$ cat config.mk
export PLATFORM = ihp-sg13g2
export DESIGN_NAME = hack_cpu_mc
export DESIGN_NICKNAME = d
export VERILOG_FILES = /design/src/rtl/hack_pkg.sv /design/src/rtl/hack_alu.sv /design/src/rtl/hack_cpu_mc.sv
export SDC_FILE = /design/constraint.sdc
export NUM_CORES = 1
export LEC_CHECK = 0
export ABC_AREA = 1
export BUFFER_PORTS_ARGS = -buffer_cell sg13g2_buf_2
export CAP_MARGIN = 20
export CORE_MARGIN = 18
export CORE_UTILIZATION = 40
export DETAILED_ROUTE_END_ITERATION = 7
export GPL_ROUTABILITY_DRIVEN = 0
export HOLD_SLACK_MARGIN = 0.08
export PLACE_DENSITY_LB_ADDON = 0.05
export SLEW_MARGIN = 10
export SYNTH_ARGS = -nofsm -noshare
export SYNTH_HDL_FRONTEND = slang
export SYNTH_HIERARCHICAL = 1
export SYNTH_SLANG_ARGS = --single-unit
$ cat constraint.sdc
create_clock -name clk -period 3.8 [get_ports clk]
set_input_delay 0.57 -clock clk [delete_from_list [all_inputs] [get_ports clk]]
set_output_delay 0.57 -clock clk [all_outputs]
set_load 0.01 [all_outputs]
$ cat src/rtl/hack_pkg.sv
// Shared definitions for the multi-cycle Hack CPU: instruction field positions,
// FSM state encoding and the jump-condition decode.
package hack_pkg;

  localparam int A_BIT   = 12;
  localparam int COMP_HI = 11;
  localparam int COMP_LO = 6;
  localparam int DEST_A  = 5;
  localparam int DEST_D  = 4;
  localparam int DEST_M  = 3;

  // Jump field bit positions: j1 (<0), j2 (=0), j3 (>0)
  localparam int J_LT = 2;
  localparam int J_EQ = 1;
  localparam int J_GT = 0;

  typedef enum logic [1:0] {
    FETCH  = 2'd0,
    MREAD  = 2'd1,
    EXEC   = 2'd2,
    MWRITE = 2'd3
  } state_t;

  function automatic logic jumpTaken(logic [2:0] jmp, logic zr, logic ng);
    return (jmp[J_LT] & ng) | (jmp[J_EQ] & zr) | (jmp[J_GT] & ~ng & ~zr);
  endfunction

endpackage

$ cat src/rtl/hack_alu.sv
// Combinational Hack ALU (zx/nx/zy/ny/f/no), DATA_W-wide two's complement.
module hack_alu #(
  parameter int DATA_W = 16
) (
  input  logic [DATA_W-1:0] x,
  input  logic [DATA_W-1:0] y,
  input  logic              zx,
  input  logic              nx,
  input  logic              zy,
  input  logic              ny,
  input  logic              f,
  input  logic              no,
  output logic [DATA_W-1:0] out,
  output logic              zr,
  output logic              ng
);

  logic [DATA_W-1:0] xz, xn, yz, yn, fo;

  always_comb begin
    xz  = zx ? '0 : x;
    xn  = nx ? ~xz : xz;
    yz  = zy ? '0 : y;
    yn  = ny ? ~yz : yz;
    fo  = f ? xn + yn : xn & yn;
    out = no ? ~fo : fo;
    zr  = (out == '0);
    ng  = out[DATA_W-1];
  end

endmodule

$ cat src/rtl/hack_cpu_mc.sv
// Multi-cycle Hack CPU: FETCH/MREAD/EXEC/MWRITE over req/ack memory handshakes,
// with a soft restart that rewinds the PC but keeps A/D and the flags.
module hack_cpu_mc
  import hack_pkg::*;
#(
  parameter int DATA_W   = 16,
  parameter int ADDR_W   = 15,
  parameter int RESET_PC = 0
) (
  input  logic              clk,
  input  logic              rst_n,
  input  logic              reset,
  output logic              imem_req,
  output logic [ADDR_W-1:0] imem_addr,
  input  logic              imem_ack,
  input  logic [DATA_W-1:0] imem_rdata,
  output logic              dmem_re,
  output logic              dmem_we,
  output logic [ADDR_W-1:0] dmem_addr,
  output logic [DATA_W-1:0] dmem_wdata,
  input  logic              dmem_ack,
  input  logic [DATA_W-1:0] dmem_rdata,
  output logic [ADDR_W-1:0] pc,
  output logic              z,
  output logic              n,
  output logic              retire
);

  localparam logic [ADDR_W-1:0] RstPc = ADDR_W'(RESET_PC);

  state_t            state, stateNxt;
  logic [DATA_W-1:0] regA, regD, ir, mReg, aluReg;
  logic [ADDR_W-1:0] pcReg, memAddr, pcInc;
  logic              zReg, nReg, jmpReg;
  logic              live, isC, take;
  logic [5:0]        comp;
  logic [DATA_W-1:0] aluY, aluOut;
  logic              aluZr, aluNg;

  assign live  = rst_n & ~reset;
  assign isC   = ir[DATA_W-1];
  assign comp  = ir[COMP_HI:COMP_LO];
  assign aluY  = ir[A_BIT] ? mReg : regA;
  assign pcInc = pcReg + ADDR_W'(1);
  assign take  = isC & jumpTaken(ir[2:0], aluZr, aluNg);

  hack_alu #(.DATA_W(DATA_W)) uAlu (
    .x(regD), .y(aluY),
    .zx(comp[5]), .nx(comp[4]), .zy(comp[3]), .ny(comp[2]), .f(comp[1]), .no(comp[0]),
    .out(aluOut), .zr(aluZr), .ng(aluNg)
  );

  // Requests and retire are masked while any reset is asserted so a
  // coincident ack can never complete a transaction.
  always_comb begin
    stateNxt = state;
    imem_req = 1'b0;
    dmem_re  = 1'b0;
    dmem_we  = 1'b0;
    retire   = 1'b0;
    case (state)
      FETCH: begin
        imem_req = live;
        if (imem_ack)
          stateNxt = (imem_rdata[DATA_W-1] & imem_rdata[A_BIT]) ? MREAD : EXEC;
      end
      MREAD: begin
        dmem_re = live;
        if (dmem_ack) stateNxt = EXEC;
      end
      EXEC: begin
        if (isC & ir[DEST_M]) stateNxt = MWRITE;
        else begin
          stateNxt = FETCH;
          retire   = live;
        end
      end
      MWRITE: begin
        dmem_we = live;
        if (dmem_ack) begin
          stateNxt = FETCH;
          retire   = live;
        end
      end
      default: stateNxt = FETCH;
    endcase
    if (!live) stateNxt = FETCH;
  end

  always_ff @(posedge clk) begin
    if (!rst_n) begin
      state   <= FETCH;
      regA    <= '0;
      regD    <= '0;
      ir      <= '0;
      mReg    <= '0;
      aluReg  <= '0;
      memAddr <= '0;
      pcReg   <= RstPc;
      zReg    <= 1'b0;
      nReg    <= 1'b0;
      jmpReg  <= 1'b0;
    end else begin
      state <= stateNxt;
      if (reset) pcReg <= RstPc;
      else begin
        case (state)
          FETCH: if (imem_ack) begin
            ir      <= imem_rdata;
            // A is stable until EXEC, so this is both M address and jump target
            memAddr <= regA[ADDR_W-1:0];
          end
          MREAD: if (dmem_ack) mReg <= dmem_rdata;
          EXEC: begin
            if (!isC) begin
              regA  <= {1'b0, ir[DATA_W-2:0]};
              pcReg <= pcInc;
            end else begin
              if (ir[DEST_A]) regA <= aluOut;
              if (ir[DEST_D]) regD <= aluOut;
              zReg   <= aluZr;
              nReg   <= aluNg;
              aluReg <= aluOut;
              jmpReg <= take;
              if (!ir[DEST_M]) pcReg <= take ? memAddr : pcInc;
            end
          end
          MWRITE: if (dmem_ack) pcReg <= jmpReg ? memAddr : pcInc;
          default: ;
        endcase
      end
    end
  end

  assign imem_addr  = pcReg;
  assign dmem_addr  = memAddr;
  assign dmem_wdata = aluReg;
  assign pc         = pcReg;
  assign z          = zReg;
  assign n          = nReg;

endmodule

After elaboration in Yosys (flattened, before gate mapping)
Cells that the tools add are included.

storage, ports and cells
  output and inout port bits = 67
  bits of input ports = 37
  bits in registers = 115
  logic and storage cells = 78

operators by class
  add/subtract/negate cells = 2
  bitwise operators = 18
  muxes and demuxes = 27
  equal/unequal tests = 8
  reduce and logical (&&, ||, !) cells = 12

operators with widths
  operator                                                               number
  16-bit 2-to-1 mux                                                      9
  15-bit 2-to-1 mux                                                      5
  16-bit inverter                                                        3
  15-bit case mux with 2 select lines                                    1
  3-bit AND reduction                                                    6
  16-bit adder                                                           1
  16-bit bitwise AND                                                     1
  16-bit logical NOT                                                     1
  15-bit by 1-bit adder with 15-bit output, second input constant        1
  2-bit 2-to-1 mux                                                       5
  1-bit bitwise AND                                                      8
  2-bit inequality test, second input constant                           4
  2-bit case mux with 4 select lines                                     1
  1-bit 2-to-1 mux                                                       5
  2-bit equality test, second input constant                             2
  1-bit inverter                                                         4
  4-bit AND reduction                                                    1
  3-bit inequality test, second input constant                           1
  2-bit by 1-bit equality test with 1-bit output, second input constant  1
  2-bit logical NOT                                                      1
  1-bit bitwise OR                                                       2
  1-bit case mux with 2 select lines                                     1
  2-bit AND reduction                                                    1
  2-bit nonzero test                                                     1
  2-bit OR reduction                                                     1

Longest topological paths before layout
  word-level depth = 17
  depth in mapped cells = 41
  mapped depth without buffers = 39

By module
The synthesis kept the hierarchy.

by module, submodules not included
  module       sequential area each (µm²)  cells each  area an instance (µm²)  times used
  hack_cpu_mc  5633.7                      659         10069.9                 1
  hack_alu     0.0                         270         2547.4                  1

Worst setup path after synthesis
OpenSTA, ideal clock, no wires.

  path type = register to register
  start point = reg ir[12]
  end point = reg pcReg[8] (netlist: imem_addr[8])
  period minus slack after synthesis = 3.007 ns
  buffers on the path = 3
  arrival = 2.881 ns
  setup time = 0.126 ns
  setup slack = 0.793 ns
  cell stages (with the launch flop) = 36
  cells stage by stage = dfrbpq_1 > buf_1 > buf_1 > nand2_1 > o21ai_1 > nand2_2 > nand2_1 > nand2_1 > nor2_2 > a21oi_2 > o21ai_1 > nand2_2 > nand2_1 > o21ai_1 > xnor2_1 > nand2b_1 > nor2_1 > nand2_1 > nor2_2 > nor2b_2 > nand2_2 > nor2_2 > nand2_2 > nor2_2 > nor2b_1 > nand2_1 > nor2_2 > nor3_1 > a221oi_1 > nor2_1 > nand2_1 > nand2_1 > buf_1 > o21ai_1 > nand2_1 > a21oi_1

between the ends
  longest elaborated chain between the ends = 17

RTL lines
  what                                                   line                RTL
  from (decl)                                            hack_cpu_mc.sv:32   logic [DATA_W-1:0] regA, regD, ir, mReg, aluReg;
  from (signal assigned)                                 hack_cpu_mc.sv:109  ir <= imem_rdata;
  16-bit 2-to-1 mux (*)                                  hack_cpu_mc.sv:43   assign aluY = ir[A_BIT] ? mReg : regA;
  named net aluY[0]                                      hack_cpu_mc.sv:37   logic [DATA_W-1:0] aluY, aluOut;
  16-bit 2-to-1 mux (*)                                  hack_alu.sv:23      yz = zy ? '0 : y;
  16-bit inverter                                        hack_alu.sv:24      yn = ny ? ~yz : yz;
  16-bit 2-to-1 mux (*)                                  hack_alu.sv:24
  16-bit adder (*)                                       hack_alu.sv:25      fo = f ? xn + yn : xn & yn;
  16-bit 2-to-1 mux (*)                                  hack_alu.sv:25
  16-bit inverter                                        hack_alu.sv:26      out = no ? ~fo : fo;
  [... 1 more ...]                                       n/a
  named net aluOut[3]                                    hack_cpu_mc.sv:37
  [... 1 more ...]                                       n/a
  named net aluZr                                        hack_cpu_mc.sv:38   logic aluZr, aluNg;
  1-bit bitwise AND or 1-bit inverter (tied branches)    hack_pkg.sv:25      return (jmp[J_LT] & ng) | (jmp[J_EQ] & zr) | (jmp[J_GT] & ~ng & ~zr);
  1-bit bitwise OR or 1-bit bitwise AND (tied branches)  hack_pkg.sv:25
  1-bit bitwise OR (*)                                   hack_pkg.sv:25
  1-bit bitwise AND (*)                                  hack_cpu_mc.sv:45   assign take = isC & jumpTaken(ir[2:0], aluZr, aluNg);
  15-bit 2-to-1 mux (*) (2 in series)                    hack_cpu_mc.sv:125  if (!ir[DEST_M]) pcReg <= take ? memAddr : pcInc;
  15-bit 2-to-1 mux (*)                                  hack_cpu_mc.sv:115  if (!isC) begin
  15-bit case mux with 2 select lines (*)                hack_cpu_mc.sv:107  case (state)
  to (signal assigned)                                   hack_cpu_mc.sv:117  pcReg <= pcInc;
  to (signal assigned)                                   hack_cpu_mc.sv:125
  to (signal assigned)                                   hack_cpu_mc.sv:128  MWRITE: if (dmem_ack) pcReg <= jmpReg ? memAddr : pcInc;
  to (decl)                                              hack_cpu_mc.sv:33   logic [ADDR_W-1:0] pcReg, memAddr, pcInc;

Mark *: on every way through the listed nets, which the timed path passes. The rest lies on a longest branch. The select of a mux whose other input is x is not followed.
A chain may end at the register's enable or synchronous reset.

Worst setup path after layout
  start point = reg ir[12]
  end point = reg pcReg[7] (netlist: imem_addr[7])

Same word-level chain as after synthesis.

==> metrics <==
Area Growth Syn to Fin 26.3%; htree depth 5; Setup WS pre-CTS about 0.43 ns; fin. max-slew vios 0; post-route cell area around 16000 um2; failing checks max-fanout violations; Slew headroom 81.2%; setup TNS 0 ns; core area 30800 um2; Fin. Hold Viols 0; Synth Warn # 4; I/O Buffers 103; total number of vias 6397; Seq cells post-synth 115; Avg Inst Size Synth 13.6 um2; Post-synth top cells 139 x nand2_1, 134 x inv_1, 116 x o21ai_1, 115 x dfrbpq_1, 101 x a21oi_1; total gr overflow 0; Final setup viols 0; VDD IR max 4.01 mV; Worst Max-Slew Pin Slew 0.472 ns; Critical Path Max Stage Delay 0.25 ns; total power 3.75 mW; sw frac between 10% and 20%; Post-CTS Setup Bufs 0; largest net degree at the start of global routing 17; crit path capture type register; PwrDens 235 nW/um2; total global-route track usage 8.32%; Psw slightly above 700 uW; Metal3 Track Usage GR 13.3%; first-pass GRT wire length 43500 um; Worst setup SP type register; CTS Sinks 115; Seq. cell area approximately 5600 um2; post-layout min period 3.28 ns; WHS approximately 0.28 ns; status finished with violations; WP data required 4.02 ns; Synth Instances 929; Metal2 Usage GRT 20.7%; Post-Synthesis Cell Area 12600 um2; max-fanout violation count 1; Hold Path Class reg2reg; IO Pins 104; largest cells by area after synthesis dfrbpq_1 45%, o21ai_1 8.3%, nand2_1 8.0%; vias in the first global route 6572; DRT Pass-1 Iters 4; Final WS setup 0.523 ns; Inserted Clock Buffers 49; Seq pwr share between 40% and 50%; Seq/Total Area, Yosys 44.7%; Netlist cell types 29; Die W 214 um; leak pwr 1000 nW; antenna cell count 0; Crit Path Category reg2reg; Tcrit/Tclk final 86.2%; Non-Filler Instances 1207; detailed-route DRC error count 0; RSZ-0062 raised after global routing false; combinational share of power 8.0%; fillers 1876; TritonCTS clock tree built; Fin Clk Skew 0.0151 ns; starting DRC count in detailed routing just under 300; DP Area between 10000 and 15000 um2; Metal4 wire length 559 um; Tap Count 0; Reg2Reg Setup Slack about 0.52 ns; initial antenna violation count 0; nets roughly 1200; worst skew pair latency approximately 0.37 ns; Hold Buf Count CTS 0; GR Metal4 Demand/Resource less than 1%; Clock transition at path regs ~0.020 ns; Multi-input gate area ~5700 um2; clock network fraction of design power 46.6%; Post-DP HPWL 22500 um; area share of the largest cell type after synthesis between 40% and 50%; Metal2 wire length 14800 um; gr busiest metal Metal2; most common cell in the netlist nand2_1; Synth area leader dfrbpq_1; Routed WL 27600 um; Metal3 wire length 12300 um; Worst path slowest cell dfrbpq_1; Most used DFF post-synth dfrbpq_1; Root Buffer buf_8; crit path max fanout 8; most used cell, CP nand2_2; cell-internal power 3.04 mW; chip height 214 um; fraction of layout cells with a size suffix above 1 16.2%; maxcap violations 0; ANT nets after route 0; via/cell ratio around 5.3; Final Util between 50 and 60%; WL per Instance 22.9 um; full die area 45600 um2; CTS Buffer Depth 3; Max Fclk 0.305 GHz; # placed instances about 1100; PostCTS Resize Cnt 0; CP arrival between 3 and 4 ns; Starting Density around two fifths; num rows 46
[power by group through the flow]
stage,Sequential [mW],Combinational (mW),Clock [mW]
3_5_place_dp,1.71,0.300,0
4_1_cts,1.70,0.301,1.77
6_report,1.70,0.300,1.75
5_1_grt,1.70,0.340,1.84
2_1_floorplan,1.71,0.210,0
3_3_place_gp,1.71,0.301,0
[flip-flops by register name (all words and copies together), names as in the netlist]
register,cells
imem_addr,15
dmem_wdata,16
ir,16
n,1
state,2
regA,16
jmpReg,1
mReg,16
z,1
dmem_addr,15
regD,16
[layer usage]
metal   vias up  part of all wire, %
Metal3       81                   44
Metal1     3492                    -
Metal4        0                  2.0
Metal2     2824                   53
Metal5        -                    0
[cells in the final DEF (no fill, tap or decap)]
master | Yosys | routed
inv_1 | 134 | 147
nand2_1 | 139 | 138
o21ai_1 | 116 | 116
dfrbpq_1 | 115 | 115
tiehi | 1 | 115
buf_2 | 3 | 103
a21oi_1 | 101 | 101
buf_1 | 66 | 69
nor2_1 | 67 | 66
xnor2_1 | 55 | 55
buf_8 | 0 | 33
nand3_1 | 25 | 25
nand2_2 | 22 | 23
nor3_1 | 21 | 21
a221oi_1 | 21 | 21
buf_16 | 0 | 16
nor2b_1 | 8 | 8
nor2_2 | 6 | 7
xor2_1 | 5 | 5
nand3b_1 | 4 | 4
nor3_2 | 3 | 3
nor2b_2 | 3 | 3
nand2b_1 | 2 | 2
a22oi_1 | 2 | 2
inv_8 | 2 | 2
inv_4 | 2 | 2
a21oi_2 | 2 | 2
inv_2 | 1 | 1
nand4_1 | 1 | 1
or2_1 | 1 | 1
[area by class of cell]
cell class / count / area share, %
Sequential cell: 115 / 35.3
Clock inverter: 13 / 0.444
Clock buffer: 49 / 9.44
Tie cell: 115 / 5.24
Timing Repair Buffer: 172 / 9.00
Multi-Input combinational cell: 604 / 35.6
Inverter: 139 / 4.99
[final timing paths]
path	from	to	cells after the start
worst min-delay path	mReg[7]$_SDFFE_PN0P_	mReg[7]$_SDFFE_PN0P_	2
worst max-delay path	ir[12]$_SDFFE_PN0P_	imem_addr[7]$_SDFFE_PP0P_	35
worst max register to register	ir[12]$_SDFFE_PN0P_	imem_addr[7]$_SDFFE_PP0P_	35
worst min register to register	mReg[7]$_SDFFE_PN0P_	mReg[7]$_SDFFE_PN0P_	2
[kinds of logic (layout without fill, tap and decap cells)]
family	Yosys count	in the layout	share of synthesized area, %
AND/OR/NAND/NOR	302	302	19.5
AO/OA/AOI/OAI	242	242	18.4
buffers and inverters	209	373	10.4
flip-flops	115	115	44.7
XOR/XNOR	60	60	6.90
other	1	115	0.0575
[worst max-delay path, delay by kind of cell (launching register included)]
family,cells,cell delay (ns)
buffers and inverters,1,0.18
AO/OA/AOI/OAI,6,0.68
AND/OR/NAND/NOR,27,1.82
XOR/XNOR,1,0.19
flip-flops,1,0.25
Power figures use the tool's default switching activity.
